### config.mk
export PLATFORM = ihp-sg13g2
export DESIGN_NAME = exu_issue_sched_flat
export DESIGN_NICKNAME = d
export VERILOG_FILES = /design/src/rtl/exu_issue_sched_pkg.sv /design/src/rtl/exu_issue_sched_if.sv /design/src/rtl/exu_issue_sched_fifo2.sv /design/src/rtl/exu_issue_sched.sv /design/src/flat_wrapper.sv
export SDC_FILE = /design/constraint.sdc
export NUM_CORES = 1
export LEC_CHECK = 0
export ABC_CLOCK_PERIOD_IN_PS = 1680
export BUFFER_PORTS_ARGS = -buffer_cell sg13g2_buf_2
export CORE_MARGIN = 20
export CORE_UTILIZATION = 57
export CTS_BUF_LIST = sg13g2_buf_16
export DETAILED_ROUTE_END_ITERATION = 8
export PLACE_DENSITY = 0.81
export SLEW_MARGIN = 15
export SYNTH_ARGS = -nofsm -noshare
export SYNTH_HDL_FRONTEND = slang
export SYNTH_HIERARCHICAL = 1
export SYNTH_SLANG_ARGS = --single-unit
### constraint.sdc
create_clock -name clk -period 1.68 [get_ports clk]
set_input_delay 0.168 -clock clk [delete_from_list [all_inputs] [get_ports clk]]
set_output_delay 0.168 -clock clk [all_outputs]
set_load 0.01 [all_outputs]
### src/rtl/exu_issue_sched_pkg.sv
// MCU-wide defines (cycle-count width, scheduler state codes, queue depth)
// and the shared types/helpers of the EXU issue scheduler.
`ifndef MCU_DEFINES_V
`define MCU_DEFINES_V
`define MAX_DELAY_WIDTH 8
`define IS_ST_RUN 1'b0
`define IS_ST_TRAP 1'b1
`define IS_FIFO_DEPTH 2
`endif

package exu_issue_sched_pkg;

  localparam int IS_DW    = `MAX_DELAY_WIDTH;
  localparam int IS_DEPTH = `IS_FIFO_DEPTH;
  localparam int IS_PTR_W = $clog2(IS_DEPTH);

  typedef enum logic {
    ST_RUN  = `IS_ST_RUN,
    ST_TRAP = `IS_ST_TRAP
  } is_state_e;

  // Ring-pointer advance, wrapping at the queue depth.
  function automatic logic [IS_PTR_W-1:0] ptr_inc(input logic [IS_PTR_W-1:0] p);
    logic [IS_PTR_W-1:0] r;
    if (p == IS_PTR_W'(IS_DEPTH - 1)) begin
      r = '0;
    end else begin
      r = p + 1'b1;
    end
    return r;
  endfunction

endpackage

### src/rtl/exu_issue_sched_if.sv
// Fetch, configuration, execute and trap signals of the issue scheduler.
interface exu_issue_sched_if
  import exu_issue_sched_pkg::*;
#(
  parameter int DW    = IS_DW,
  parameter int CLS_W = 3
);
  logic             is_i_ifu_valid;
  logic             is_o_ifu_ready;
  logic [31:0]      is_i_ifu_pc;
  logic [CLS_W-1:0] is_i_ifu_cls;
  logic             is_i_cfg_we;
  logic [CLS_W-1:0] is_i_cfg_idx;
  logic [DW-1:0]    is_i_cfg_cyc;
  logic             is_o_exu_valid;
  logic [31:0]      is_o_exu_pc;
  logic [DW-1:0]    is_o_pc_cycle;
  logic             is_i_exu_ready;
  logic             is_i_delay_err;
  logic             is_i_flush;
  logic             is_o_trap;
  logic [31:0]      is_o_trap_pc;

  modport master (
    output is_i_ifu_valid, is_i_ifu_pc, is_i_ifu_cls,
    output is_i_cfg_we, is_i_cfg_idx, is_i_cfg_cyc,
    output is_i_exu_ready, is_i_delay_err, is_i_flush,
    input  is_o_ifu_ready, is_o_exu_valid, is_o_exu_pc, is_o_pc_cycle,
    input  is_o_trap, is_o_trap_pc
  );

  modport slave (
    input  is_i_ifu_valid, is_i_ifu_pc, is_i_ifu_cls,
    input  is_i_cfg_we, is_i_cfg_idx, is_i_cfg_cyc,
    input  is_i_exu_ready, is_i_delay_err, is_i_flush,
    output is_o_ifu_ready, is_o_exu_valid, is_o_exu_pc, is_o_pc_cycle,
    output is_o_trap, is_o_trap_pc
  );
endinterface

### src/rtl/exu_issue_sched_fifo2.sv
// Two-entry FIFO with synchronous clear; the output reads zero when empty.
module is_fifo2
  import exu_issue_sched_pkg::*;
#(
  parameter int W = 40
) (
  input  logic         clk,
  input  logic         rst_n,
  input  logic         i_clr,
  input  logic         i_push,
  input  logic         i_pop,
  input  logic [W-1:0] i_din,
  output logic [W-1:0] o_dout,
  output logic         o_full,
  output logic         o_empty
);
  logic [W-1:0]        r_mem [IS_DEPTH];
  logic [IS_PTR_W-1:0] r_wptr;
  logic [IS_PTR_W-1:0] r_rptr;
  logic [IS_PTR_W:0]   r_cnt;
  logic                w_push;
  logic                w_pop;

  assign o_full  = (r_cnt == (IS_PTR_W + 1)'(IS_DEPTH));
  assign o_empty = (r_cnt == '0);
  assign w_pop   = i_pop & ~o_empty;
  assign w_push  = i_push & (~o_full | w_pop);
  assign o_dout  = o_empty ? '0 : r_mem[r_rptr];

  // Pointers and occupancy; clear wins over any same-cycle push/pop.
  always_ff @(posedge clk or negedge rst_n) begin
    if (!rst_n) begin
      r_wptr <= '0;
      r_rptr <= '0;
      r_cnt  <= '0;
    end else if (i_clr) begin
      r_wptr <= '0;
      r_rptr <= '0;
      r_cnt  <= '0;
    end else begin
      if (w_push) r_wptr <= ptr_inc(r_wptr);
      if (w_pop)  r_rptr <= ptr_inc(r_rptr);
      case ({w_push, w_pop})
        2'b10:   r_cnt <= r_cnt + 1'b1;
        2'b01:   r_cnt <= r_cnt - 1'b1;
        default: r_cnt <= r_cnt;
      endcase
    end
  end

  // Entry storage, written only on an accepted push.
  always_ff @(posedge clk or negedge rst_n) begin
    if (!rst_n) begin
      for (int i = 0; i < IS_DEPTH; i++) r_mem[i] <= '0;
    end else if (w_push && !i_clr) begin
      r_mem[r_wptr] <= i_din;
    end
  end
endmodule

### src/rtl/exu_issue_sched.sv
// Issue scheduler: queues fetched instructions with their class cycle cost
// and presents them to the executor; a delay error traps until flushed.
module exu_issue_sched
  import exu_issue_sched_pkg::*;
#(
  parameter int DW    = `MAX_DELAY_WIDTH,
  parameter int CLS_W = 3
) (
  input logic               clk,
  input logic               rst_n,
  exu_issue_sched_if.slave  bus
);
  localparam int TBL_N = 2 ** CLS_W;
  localparam int ENT_W = 32 + DW;

  is_state_e        r_state;
  is_state_e        w_state_nxt;
  logic [DW-1:0]    r_tbl [TBL_N];
  logic             r_trap;
  logic [31:0]      r_trap_pc;
  logic             w_run;
  logic             w_full;
  logic             w_empty;
  logic             w_ifu_ready;
  logic             w_exu_valid;
  logic             w_push;
  logic             w_pop;
  logic             w_clr;
  logic             w_trap_take;
  logic [ENT_W-1:0] w_din;
  logic [ENT_W-1:0] w_dout;

  assign w_run       = (r_state == ST_RUN);
  assign w_ifu_ready = w_run & ~w_full;
  assign w_exu_valid = w_run & ~w_empty;
  assign w_trap_take = w_run & bus.is_i_delay_err;
  assign w_clr       = w_run & (bus.is_i_delay_err | bus.is_i_flush);
  assign w_push      = bus.is_i_ifu_valid & w_ifu_ready & ~w_clr;
  assign w_pop       = w_exu_valid & bus.is_i_exu_ready;
  // Cycle cost is frozen at enqueue from the registered table (pre-write value).
  assign w_din       = {bus.is_i_ifu_pc, r_tbl[bus.is_i_ifu_cls]};

  assign bus.is_o_ifu_ready = w_ifu_ready;
  assign bus.is_o_exu_valid = w_exu_valid;
  assign bus.is_o_exu_pc    = w_dout[ENT_W-1:DW];
  assign bus.is_o_pc_cycle  = w_dout[DW-1:0];
  assign bus.is_o_trap      = r_trap;
  assign bus.is_o_trap_pc   = r_trap_pc;

  is_fifo2 #(.W(ENT_W)) u_fifo (
    .clk     (clk),
    .rst_n   (rst_n),
    .i_clr   (w_clr),
    .i_push  (w_push),
    .i_pop   (w_pop),
    .i_din   (w_din),
    .o_dout  (w_dout),
    .o_full  (w_full),
    .o_empty (w_empty)
  );

  // Class cycle table; a zero cost is never stored.
  always_ff @(posedge clk or negedge rst_n) begin
    if (!rst_n) begin
      for (int i = 0; i < TBL_N; i++) r_tbl[i] <= DW'(1'b1);
    end else if (bus.is_i_cfg_we && (bus.is_i_cfg_cyc != '0)) begin
      r_tbl[bus.is_i_cfg_idx] <= bus.is_i_cfg_cyc;
    end
  end

  // State register.
  always_ff @(posedge clk or negedge rst_n) begin
    if (!rst_n) begin
      r_state <= ST_RUN;
    end else begin
      r_state <= w_state_nxt;
    end
  end

  // Next state: delay error traps, flush releases the trap.
  always_comb begin
    w_state_nxt = r_state;
    case (r_state)
      ST_RUN: begin
        if (bus.is_i_delay_err) w_state_nxt = ST_TRAP;
        else                    w_state_nxt = ST_RUN;
      end
      ST_TRAP: begin
        if (bus.is_i_flush) w_state_nxt = ST_RUN;
        else                w_state_nxt = ST_TRAP;
      end
      default: w_state_nxt = ST_RUN;
    endcase
  end

  // Trap pulse and the head PC captured on entry to TRAP.
  always_ff @(posedge clk or negedge rst_n) begin
    if (!rst_n) begin
      r_trap    <= 1'b0;
      r_trap_pc <= 32'h0;
    end else begin
      r_trap <= w_trap_take;
      if (w_trap_take) r_trap_pc <= bus.is_o_exu_pc;
    end
  end
endmodule
### src/flat_wrapper.sv
// flat-port wrapper written by rule: the top's interface ports become plain ports
module exu_issue_sched_flat import exu_issue_sched_pkg::*;
#(
  parameter int DW    = `MAX_DELAY_WIDTH,
  parameter int CLS_W = 3
)
  (clk, rst_n, bus_is_i_ifu_valid, bus_is_i_ifu_pc, bus_is_i_ifu_cls, bus_is_i_cfg_we, bus_is_i_cfg_idx, bus_is_i_cfg_cyc, bus_is_i_exu_ready, bus_is_i_delay_err, bus_is_i_flush, bus_is_o_ifu_ready, bus_is_o_exu_valid, bus_is_o_exu_pc, bus_is_o_pc_cycle, bus_is_o_trap, bus_is_o_trap_pc);
  exu_issue_sched_if #(.DW(DW), .CLS_W(CLS_W)) bus_i ();
  input logic clk;
  input logic rst_n;
  input wire logic [$bits(bus_i.is_i_ifu_valid)-1:0] bus_is_i_ifu_valid;
  input wire logic [$bits(bus_i.is_i_ifu_pc)-1:0] bus_is_i_ifu_pc;
  input wire logic [$bits(bus_i.is_i_ifu_cls)-1:0] bus_is_i_ifu_cls;
  input wire logic [$bits(bus_i.is_i_cfg_we)-1:0] bus_is_i_cfg_we;
  input wire logic [$bits(bus_i.is_i_cfg_idx)-1:0] bus_is_i_cfg_idx;
  input wire logic [$bits(bus_i.is_i_cfg_cyc)-1:0] bus_is_i_cfg_cyc;
  input wire logic [$bits(bus_i.is_i_exu_ready)-1:0] bus_is_i_exu_ready;
  input wire logic [$bits(bus_i.is_i_delay_err)-1:0] bus_is_i_delay_err;
  input wire logic [$bits(bus_i.is_i_flush)-1:0] bus_is_i_flush;
  output wire logic [$bits(bus_i.is_o_ifu_ready)-1:0] bus_is_o_ifu_ready;
  output wire logic [$bits(bus_i.is_o_exu_valid)-1:0] bus_is_o_exu_valid;
  output wire logic [$bits(bus_i.is_o_exu_pc)-1:0] bus_is_o_exu_pc;
  output wire logic [$bits(bus_i.is_o_pc_cycle)-1:0] bus_is_o_pc_cycle;
  output wire logic [$bits(bus_i.is_o_trap)-1:0] bus_is_o_trap;
  output wire logic [$bits(bus_i.is_o_trap_pc)-1:0] bus_is_o_trap_pc;
  assign bus_i.is_i_ifu_valid = bus_is_i_ifu_valid;
  assign bus_i.is_i_ifu_pc = bus_is_i_ifu_pc;
  assign bus_i.is_i_ifu_cls = bus_is_i_ifu_cls;
  assign bus_i.is_i_cfg_we = bus_is_i_cfg_we;
  assign bus_i.is_i_cfg_idx = bus_is_i_cfg_idx;
  assign bus_i.is_i_cfg_cyc = bus_is_i_cfg_cyc;
  assign bus_i.is_i_exu_ready = bus_is_i_exu_ready;
  assign bus_i.is_i_delay_err = bus_is_i_delay_err;
  assign bus_i.is_i_flush = bus_is_i_flush;
  assign bus_is_o_ifu_ready = bus_i.is_o_ifu_ready;
  assign bus_is_o_exu_valid = bus_i.is_o_exu_valid;
  assign bus_is_o_exu_pc = bus_i.is_o_exu_pc;
  assign bus_is_o_pc_cycle = bus_i.is_o_pc_cycle;
  assign bus_is_o_trap = bus_i.is_o_trap;
  assign bus_is_o_trap_pc = bus_i.is_o_trap_pc;
  exu_issue_sched #(.DW(DW), .CLS_W(CLS_W)) u_core (.clk(clk), .rst_n(rst_n), .bus(bus_i));
endmodule
==> results.sh, run 1 <==
export IMPL_cts_num_sinks=182
export IMPL_drv_slew=0
export IMPL_ctsRootBufferMaster="buf_16"
export IMPL_cp_max_fo=8
export IMPL_tightest_slew_ps=742.2
export IMPL_metal4_length_um=352
export IMPL_max_freq_mhz=612.3
export IMPL_cts_tree="done"
export IMPL_crit_path_top_delay_cell="dfrbpq_1"
export IMPL_synth_seq_cells=182
export IMPL_synth_top_area_share_pct=59.59
export IMPL_ys_top_cells_by_area="dfrbpq_1, mux2_1, mux4_1, a21oi_1, nand2b_1"
export IMPL_cts_max_level=5
export IMPL_synth_main_ff_cell="dfrbpq_1"
export IMPL_ys_seq_area_share_pct=59.59
export IMPL_antenna_cells=0
export IMPL_routed_wl_mm=29.46
export IMPL_start_util_pct=58.27
export IMPL_ir_drop_mv=9.399
export IMPL_fin_crit_sh_pct=97.22
export IMPL_hold_viol=0
export IMPL_finalNetCount=873
export IMPL_taps=0
export IMPL_drtIter0Drc=280
export IMPL_yosys_warnings=5
export IMPL_synth_top_area_cell="dfrbpq_1"
export IMPL_synth_cell_types=27
export IMPL_vias=5487
export IMPL_first_pass_iters=4
export IMPL_netlist_instances=595
export IMPL_cp_required_ps=1850
export IMPL_period_minus_slack_ps=1633
export IMPL_syn_num_nets=648
export IMPL_power_density_mw_per_mm2=791.7
export IMPL_path_clk_slew_ps=20
export IMPL_die_area_mm2=0.04081
export IMPL_status="complete, but fails checks"
export IMPL_wl_per_cell_um=35.58
export IMPL_clockBufferDepth=3
export IMPL_relSlewSlack_pct=70.40
export IMPL_instances_no_fill=828
export IMPL_drc=0
export IMPL_dp_cells=768
export IMPL_fin_worst_skew_ps=12.00
export IMPL_drv_fanout=1
export IMPL_die_w_um=202.0
export IMPL_cp_start_kind="flip-flop"
export IMPL_num_io_pins=128
export IMPL_path_class="flip-flop to flip-flop"
export IMPL_netlist_area_mm2=0.01496
export IMPL_min_path_type="input port to flip-flop"
export IMPL_worstSkewPairLatency_ps=290
export IMPL_crit_top_cell="buf_2"
export IMPL_syn_to_final_growth_pct=24.17
export IMPL_synth_area_per_cell_um2=25.15
export IMPL_overflow=0
export IMPL_vias_per_cell=6.627
export IMPL_synthMostInstantiatedCell="dfrbpq_1"
export IMPL_cpPeakStageDelay_ps=250
export IMPL_grt_start_max_net_pins=17
export IMPL_ant_nets=0
export IMPL_dpl_hpwl_mm=20.55
export IMPL_drive_gt1_share_pct=25.48
export IMPL_cts_made_buffers=49
export IMPL_path_cells="nand2b_2 > inv_1 > nor2_1 > and3_1 > o21ai_1 > nor3_2 > buf_2 > buf_2 > mux2_1"
export IMPL_critPathArrivalTime_ps=1800
export IMPL_violations="fanout limit"
export IMPL_p_leak_uw=0.6262
export IMPL_metal3_length_mm=12.43
export IMPL_drt_metal2_wl_mm=16.68
export IMPL_track_usage_pct=9.453
export IMPL_antenna_found_initial=0
export IMPL_die_y_um=202.0
export IMPL_gp_congestion=0.5767
export IMPL_setup_viol=0
export IMPL_port_buffers=127
export IMPL_p_total_uw=14710
export IMPL_cap_violations=0
export IMPL_end_kind="flip-flop"
export IMPL_ys_top_cells_by_count="dfrbpq_1, mux2_1, a21oi_1, nand2b_1, nand2_1"
export IMPL_grt_first_pass_wirelength_mm=44.83
export IMPL_grt_pass1_vias=5933
export IMPL_row_count=42
export IMPL_design_core_area_mm2=0.02568
-- final cells by class --
type / instances / area [µm²]
inverter: 5 / 27.22
timing repair buffer: 214 / 1892
fill: 972 / 7102
clock inverter: 10 / 54.43
clock buffer: 49 / 2223
multi-input combinational: 368 / 5467
sequential: 182 / 8916
-- worst max-delay path, delay by kind of cell, from the launching register on --
| family | cells | cell delay (ps) |
|---|---|---|
| AND/OR/NAND/NOR | 4 | 570 |
| multiplexers | 1 | 200 |
| AO/OA/AOI/OAI | 1 | 140 |
| buffers and inverters | 3 | 360 |
| flip-flops | 1 | 250 |
-- sequential cells by signal (all words and copies together) (netlist names) --
name                     flops
u_core/bus.is_o_trap         1
u_core/bus.is_o_trap_pc     32
u_core/r_state               1
u_core/r_tbl                64
u_core/u_fifo/r_cnt          2
u_core/u_fifo/r_mem         80
u_core/u_fifo/r_rptr         1
u_core/u_fifo/r_wptr         1
-- layer usage --
metal   vias up  track usage [%]  part of all wire [%]
Metal3       69            14.18                    42
Metal4        0           0.1291                   1.2
Metal5        -                0                     0
Metal1     2734                -                     -
Metal2     2684            24.73                    57
-- through the flow --
| stage | utilization (%) | area (µm²) | TNS [ps] | hold slack [ps] | setup slack, ps |
|---|---|---|---|---|---|
| floorplan | - | 14960 | 0 | 265.0 | 137.1 |
| global placement | 63.30 | 16260 | 0 | 307.2 | 201.0 |
| detailed placement | 63.30 | 16260 | 0 | 309.4 | 74.72 |
| CTS | 72.20 | 18540 | 0 | 30.35 | 54.17 |
| global route | 72.35 | 18580 | -585.6 | 34.94 | -40.52 |
| finish | 72.35 | 18580 | 0 | 75.12 | 46.77 |
-- report_power, final --
group / switching [µW] / internal [µW]
clock: 1620 / 4240
combinational: 552 / 808
sequential: 352 / 7130
-- logic make-up (layout without fill, tap and decap cells) --
| kind of cell | after synthesis | after routing | share of synthesized area, % |
|---|---|---|---|
| XOR/XNOR | 1 | 1 | 0.09700 |
| multiplexers | 199 | 199 | 26.30 |
| AO/OA/AOI/OAI | 51 | 51 | 3.189 |
| buffers and inverters | 45 | 278 | 3.904 |
| flip-flops | 182 | 182 | 59.59 |
| AND/OR/NAND/NOR | 117 | 117 | 6.924 |
-- worst paths after layout --
kind                                        start                       to  slack (ps)  depth (start not counted)
max                        u_core/u_fifo/r_cnt[0]  u_core/u_fifo/r_mem[11]          50                          9
min                           bus_is_i_ifu_pc[21]  u_core/u_fifo/r_mem[29]          80                          2
max reg2reg                u_core/u_fifo/r_cnt[0]  u_core/u_fifo/r_mem[11]          50                          9
min reg2reg                      u_core/r_tbl[54]         u_core/r_tbl[54]         310                          1
max in group asynchronous                   rst_n  u_core/u_fifo/r_mem[39]         920                          4
min in group asynchronous                   rst_n  u_core/u_fifo/r_mem[32]         240                          2
-- placed cells by master, fill, tap and decap left out --
| cell type | n |
|---|---|
| a21o_1 | 1 |
| a21oi_1 | 43 |
| a21oi_2 | 2 |
| and2_1 | 1 |
| and3_1 | 3 |
| buf_1 | 66 |
| buf_16 | 49 |
| buf_2 | 140 |
| buf_4 | 5 |
| buf_8 | 3 |
| dfrbpq_1 | 182 |
| inv_1 | 15 |
| mux2_1 | 180 |
| mux2_2 | 3 |
| mux4_1 | 16 |
| nand2_1 | 41 |
| nand2_2 | 3 |
| nand2b_1 | 43 |
| nand2b_2 | 1 |
| nand3_1 | 3 |
| nand4_1 | 2 |
| nor2_1 | 8 |
| nor2_2 | 1 |
| nor2b_1 | 4 |
| nor3_1 | 3 |
| nor3_2 | 2 |
| nor4_2 | 2 |
| o21ai_1 | 5 |
| xor2_1 | 1 |
-- timing repair --
| item | 4_1_cts | 5_1_grt |
|---|---|---|
| resized for setup | 4 | 8 |
| setup buffers | 0 | 1 |
| hold buffers | 0 | 0 |
| setup endpoints to repair | 10 | 32 |
Note: power is estimated with default switching activity, not from simulation.
==> run 2: changes to the inputs <==
CORE_MARGIN = not set   (was 20)
MAX_ROUTING_LAYER = Metal4   (was not set)
PLACE_DENSITY = 0.82   (was 0.81)
==> run 2 against run 1 <==
The flow still finishes with violations (fanout limit). Worst hold slack better by 5.5 ps. Clock skew is 4.6 ps lower. Combinational power about the same. Largest cell class unchanged. Highest routed layer unchanged.
==> results.sh, run 2 (synthesis results as in run 1) <==
export IMPL_track_usage_pct=13.84
export IMPL_rsz0062_at_grt="yes"
export IMPL_critPathArrivalTime_ps=1780
export IMPL_power_density_mw_per_mm2=791.2
export IMPL_min_path_type="input port to flip-flop"
export IMPL_path_clk_slew_ps=20
export IMPL_fin_worst_skew_ps=7.381
export IMPL_wl_per_cell_um=34.89
export IMPL_hold_viol=0
export IMPL_cp_max_fo=8
export IMPL_port_buffers=127
export IMPL_cts_tree="done"
export IMPL_drc=0
export IMPL_dpl_hpwl_mm=20.46
export IMPL_vias_per_cell=6.678
export IMPL_routed_wl_mm=29.17
export IMPL_antenna_cells=0
export IMPL_overflow=0
export IMPL_drtIter0Drc=342
export IMPL_ctsRootBufferMaster="buf_16"
export IMPL_p_total_uw=14730
export IMPL_metal4_length_um=752
export IMPL_drv_slew=0
export IMPL_taps=0
export IMPL_worstSkewPairLatency_ps=290
export IMPL_vias=5583
export IMPL_regMostFlops="u_core/u_fifo/r_mem"
export IMPL_row_count=42
export IMPL_cts_made_buffers=49
export IMPL_gp_congestion=0.6387
export IMPL_cts_max_level=5
export IMPL_path_class="flip-flop to flip-flop"
export IMPL_cp_start_kind="flip-flop"
export IMPL_end_kind="flip-flop"
export IMPL_syn_to_final_growth_pct=24.40
export IMPL_relSlewSlack_pct=73.59
export IMPL_design_core_area_mm2=0.02568
export IMPL_p_leak_uw=0.6295
export IMPL_finalWorstSetupSlack_ps=62.93
export IMPL_fin_util_pct=72.48
export IMPL_violations="fanout limit"
export IMPL_cts_num_sinks=182
export IMPL_metal3_length_mm=12.34
export IMPL_clockBufferDepth=3
export IMPL_ir_drop_mv=4.178
export IMPL_die_y_um=197.0
export IMPL_layout_common_cells="mux2_1, dfrbpq_1, buf_2"
export IMPL_setup_tns_ps=0
export IMPL_place_ws_ps=80.31
export IMPL_tightest_slew_ps=662.2
export IMPL_antenna_found_initial=0
export IMPL_period_minus_slack_ps=1617
export IMPL_dp_cells=774
export IMPL_first_pass_iters=4
export IMPL_num_io_pins=128
export IMPL_postCtsHoldBufs=0
export IMPL_fin_crit_sh_pct=96.25
export IMPL_die_area_mm2=0.03882
export IMPL_die_w_um=197.0
export IMPL_cp_required_ps=1840
export IMPL_largest_reg_flops=80
export IMPL_fillers=938
export IMPL_ant_nets=0
export IMPL_grt_first_pass_wirelength_mm=45.00
export IMPL_finalNetCount=881
export IMPL_status="complete, but fails checks"
export IMPL_drv_fanout=1
export IMPL_max_freq_mhz=618.4
export IMPL_cap_violations=0
export IMPL_drive_gt1_share_pct=24.64
export IMPL_setup_viol=0
export IMPL_instances_no_fill=836
export IMPL_start_util_pct=58.27
export IMPL_grt_pass1_vias=6104
export IMPL_grt_start_max_net_pins=17
export IMPL_drt_metal2_wl_mm=16.07
## run 2: changes by cell type in the layout (fill, tap and decap cells not counted), moves of 2 or more
cell / before / now
buf_2: 140 / 131
buf_4: 5 / 8
dfrbpq_2: 0 / 2
dfrbpq_1: 182 / 180
buf_8: 3 / 1
buf_1: 66 / 82
## run 2: layout make-up
type / count / area (µm²) / share of cell area, %
clock buffers: 49 / 2223 / 11.94
multi-input cells: 368 / 5467 / 29.37
flip-flops and latches: 182 / 8920 / 47.92
inverters: 5 / 27.22 / 0.1462
clock inverters: 10 / 54.43 / 0.2924
repair buffers: 222 / 1923 / 10.33
## run 2: per-stage QoR
step / cell area (µm²) / hold slack (ps)
after floorplan: 14960 / 265.0
final: 18610 / 80.63
after detailed placement: 16290 / 308.5
after global placement: 16290 / 307.2
after CTS: 18560 / 47.36
after global routing: 18610 / 42.83
## run 2: path summary, 6_finish.rpt
check / start / endpoint / slack [ps] / depth (start not counted)
worst max-delay path: u_core/u_fifo/r_cnt[0] / u_core/u_fifo/r_mem[51] / 60 / 10
worst min-delay path: bus_is_i_ifu_pc[15] / u_core/u_fifo/r_mem[63] / 80 / 2
worst max register to register: u_core/u_fifo/r_cnt[0] / u_core/u_fifo/r_mem[51] / 60 / 10
worst min register to register: u_core/bus.is_o_trap_pc[23] / u_core/bus.is_o_trap_pc[23] / 310 / 1
max in group asynchronous: rst_n / u_core/u_fifo/r_mem[46] / 930 / 4
min in group asynchronous: rst_n / u_core/u_fifo/r_mem[48] / 230 / 2
## run 2: per-layer routing
| layer | share of wire [%] | vias up | GRT usage [%] |
|---|---|---|---|
| Metal4 | 2.6 | 0 | 0.3876 |
| Metal3 | 42 | 125 | 14.93 |
| Metal5 | 0 | - | - |
| Metal2 | 55 | 2714 | 25.90 |
| Metal1 | - | 2744 | - |
## run 2: timing repair
item | CTS | global route
gates resized for setup | 0 | 8
endpoints found under the setup margin | 0 | 72
endpoints found under the hold margin | 0 | 0
setup buffers | 0 | 3
## run 2: where the power goes
| part | switching (µW) | internal (µW) |
|---|---|---|
| Combinational | 565 | 807 |
| Clock | 1620 | 4240 |
| Sequential | 362 | 7130 |
## run 2: critical path: stages, from the launching register on
cell and delay [ps]:
dfrbpq_2 230, nand2b_2 120, inv_1 30, nor2_1 90
and3_2 200, o21ai_1 130, buf_1 120, nor3_2 90
buf_2 140, buf_4 150, mux2_1 180
==> run 3: changes to the inputs <==
SYNTH_HIERARCHICAL = not set   (was 1)
==> run 3 against run 2 <==
Sequential share of layout area rose by 0.33 points. Critical path type is now flip-flop to output pin. Via count down 1.9%. Sequential power up 3%. Synthesized area up 0.95%. Clock-buffer cell count did not move. Wire length barely moved. Non-clock buffer count down 8. The flow still finishes with violations (fanout limit). Critical endpoint is now bus_is_o_exu_pc[3]. Register-to-register slack improved by 170 ps. Cell count down 0.60%.
==> results.sh, run 3 <==
export IMPL_status="complete, but fails checks"
export IMPL_violations="fanout limit"
export IMPL_dpl_hpwl_mm=21.08
export IMPL_synth_seq_cells=182
export IMPL_grt_first_pass_wirelength_mm=44.36
export IMPL_drc=0
export IMPL_min_path_type="input port to flip-flop"
export IMPL_layout_common_cells="mux2_1, dfrbpq_1, buf_2"
export IMPL_ys_top_cells_by_area="dfrbpq_1, mux2_1, mux4_1, nand2_1, a21oi_1"
export IMPL_p_total_uw=15070
export IMPL_cap_violations=0
export IMPL_fillers=986
export IMPL_netlist_area_mm2=0.01510
export IMPL_drt_metal2_wl_mm=16.00
export IMPL_startpoint="u_core.u_fifo.r_rptr"
export IMPL_drv_fanout=1
export IMPL_postCtsHoldBufs=0
export IMPL_fin_crit_sh_pct=94.13
export IMPL_die_y_um=197.8
export IMPL_taps=0
export IMPL_drv_slew=0
export IMPL_end_kind="output pin"
export IMPL_die_area_mm2=0.03912
export IMPL_port_buffers=127
export IMPL_routed_wl_mm=29.16
export IMPL_clockBufferDepth=3
export IMPL_instances_no_fill=831
export IMPL_first_pass_iters=4
export IMPL_ir_drop_mv=5.826
export IMPL_netlist_instances=609
export IMPL_max_freq_mhz=632.4
export IMPL_track_usage_pct=13.76
export IMPL_power_density_mw_per_mm2=815.7
export IMPL_postCtsSetupBuffers=0
export IMPL_die_w_um=197.8
export IMPL_synth_top_area_cell="dfrbpq_1"
export IMPL_setup_viol=0
export IMPL_path_class="flip-flop to output pin"
export IMPL_vias_per_cell=6.591
export IMPL_start_util_pct=58.64
export IMPL_grt_pass1_vias=5901
export IMPL_yosys_warnings=1
export IMPL_fin_hold_ws_ps=39.65
export IMPL_cp_max_fo=8
export IMPL_critPathArrivalTime_ps=1410
export IMPL_synth_top_area_share_pct=59.03
export IMPL_ys_top_cells_by_count="dfrbpq_1, mux2_1, nand2_1"
export IMPL_p_leak_uw=0.6373
export IMPL_cts_num_sinks=182
export IMPL_rsz0062_at_grt="no"
export IMPL_gp_congestion=0.5969
export IMPL_antenna_found_initial=0
export IMPL_ant_nets=0
export IMPL_rr_startpoint="u_core.r_state"
export IMPL_tightest_slew_ps=769.8
export IMPL_cp_start_kind="flip-flop"
export IMPL_worstSkewPairLatency_ps=290
export IMPL_design_core_area_mm2=0.02576
export IMPL_vias=5477
export IMPL_relSlewSlack_pct=69.30
export IMPL_cts_made_buffers=49
export IMPL_metal4_length_um=705
export IMPL_ctsRootBufferMaster="buf_16"
export IMPL_row_count=42
export IMPL_setup_tns_ps=0
export IMPL_drive_gt1_share_pct=23.95
export IMPL_largest_reg_flops=80
export IMPL_min_delay_start="bus_is_i_cfg_cyc[0]"
export IMPL_num_io_pins=128
export IMPL_ctsResizeCount=0
export IMPL_cts_tree="done"
export IMPL_finalNetCount=876
export IMPL_synth_area_per_cell_um2=24.80
export IMPL_grt_start_max_net_pins=17
export IMPL_regMostFlops="u_core.u_fifo.r_mem"
export IMPL_period_minus_slack_ps=1581
export IMPL_dp_cells=772
export IMPL_fin_worst_skew_ps=10.10
export IMPL_syn_num_nets=662
export IMPL_cp_required_ps=1510
export IMPL_wl_per_cell_um=35.09
export IMPL_synth_cell_types=26
export IMPL_antenna_cells=0
export IMPL_cts_max_level=5
export IMPL_syn_to_final_growth_pct=22.33
export IMPL_ys_seq_area_share_pct=59.03
export IMPL_metal3_length_mm=12.46
export IMPL_synth_main_ff_cell="dfrbpq_1"
export IMPL_drtIter0Drc=281
export IMPL_hold_viol=0
export IMPL_path_clk_slew_ps=20
export IMPL_overflow=0
==> run 3: cell types whose count changed after synthesis, moves of 3 or more <==
| cell | delta |
|---|---|
| nand2_1 | +41 |
| nand2b_1 | -41 |
| buf_2 | +13 |
| buf_1 | -9 |
| buf_4 | +9 |
| buf_8 | -5 |
| nand4_1 | +4 |
| nor2_1 | -4 |
| and3_1 | -3 |
| and4_1 | +3 |
| buf_16 | +3 |
| nor2b_1 | +3 |
| nor3_1 | -3 |
==> run 3: cell families (layout without fill, tap and decap cells) <==
| group | Yosys count | count (layout) | synth area share (%) |
|---|---|---|---|
| muxes | 199 | 199 | 26.03 |
| DFF | 182 | 182 | 59.03 |
| and+or+nand+nor | 115 | 115 | 6.246 |
| buffers and inverters | 57 | 279 | 5.237 |
| AOI/OAI and AO/OA | 55 | 55 | 3.363 |
| xor gates and xnor gates | 1 | 1 | 0.09610 |
==> run 3: final timing paths <==
| kind | to | cells past startpoint | slack [ps] |
|---|---|---|---|
| worst max-delay path | bus_is_o_exu_pc[3] | 7 | 100 |
| worst min-delay path | u_core.r_tbl[0] | 2 | 40 |
| worst max register to register | u_core.u_fifo.r_mem[3] | 5 | 230 |
| worst min register to register | u_core.u_fifo.r_mem[0] | 2 | 280 |
| max in group asynchronous | u_core.r_tbl[61] | 4 | 930 |
| min in group asynchronous | u_core.u_fifo.r_mem[9] | 1 | 140 |
==> run 3: stage by stage <==
stage	area, µm²	utilization, %	setup slack, ps
after global routing	18480	71.74	5.340
after floorplan	15100	-	685.8
after global placement	16200	62.90	280.4
after CTS	18480	71.74	113.5
final	18480	71.74	98.69
after detailed placement	16200	62.90	218.4
==> run 3: layout make-up <==
type	count	area (µm²)	area share [%]
multi-input combinational	370	5398	29.21
sequential	182	8916	48.25
inverter	6	32.66	0.1767
timing repair buffer	214	1854	10.04
clock buffer	49	2223	12.03
clock inverter	10	54.43	0.2946
==> run 3: routing by layer <==
layer | vias to the layer above | track usage (%) | part of all wire [%]
Metal1 | 2743 | - | -
Metal4 | 0 | 0.1134 | 2.4
Metal3 | 120 | 14.91 | 43
Metal2 | 2614 | 25.91 | 55
Metal5 | - | - | 0
==> run 3: report_power, final <==
part           internal [µW]  total (µW)  switching [µW]
registers               7300        7690             389
clock network           4240        5840            1600
logic                    898        1540             637
==> run 3: worst max-delay path, cell delays in order (launching register included) <==
cell      delay [ps]
dfrbpq_1         170
inv_1             90
buf_1            210
buf_2            140
buf_1            160
nand2_1           80
a21oi_1          150
buf_2            130
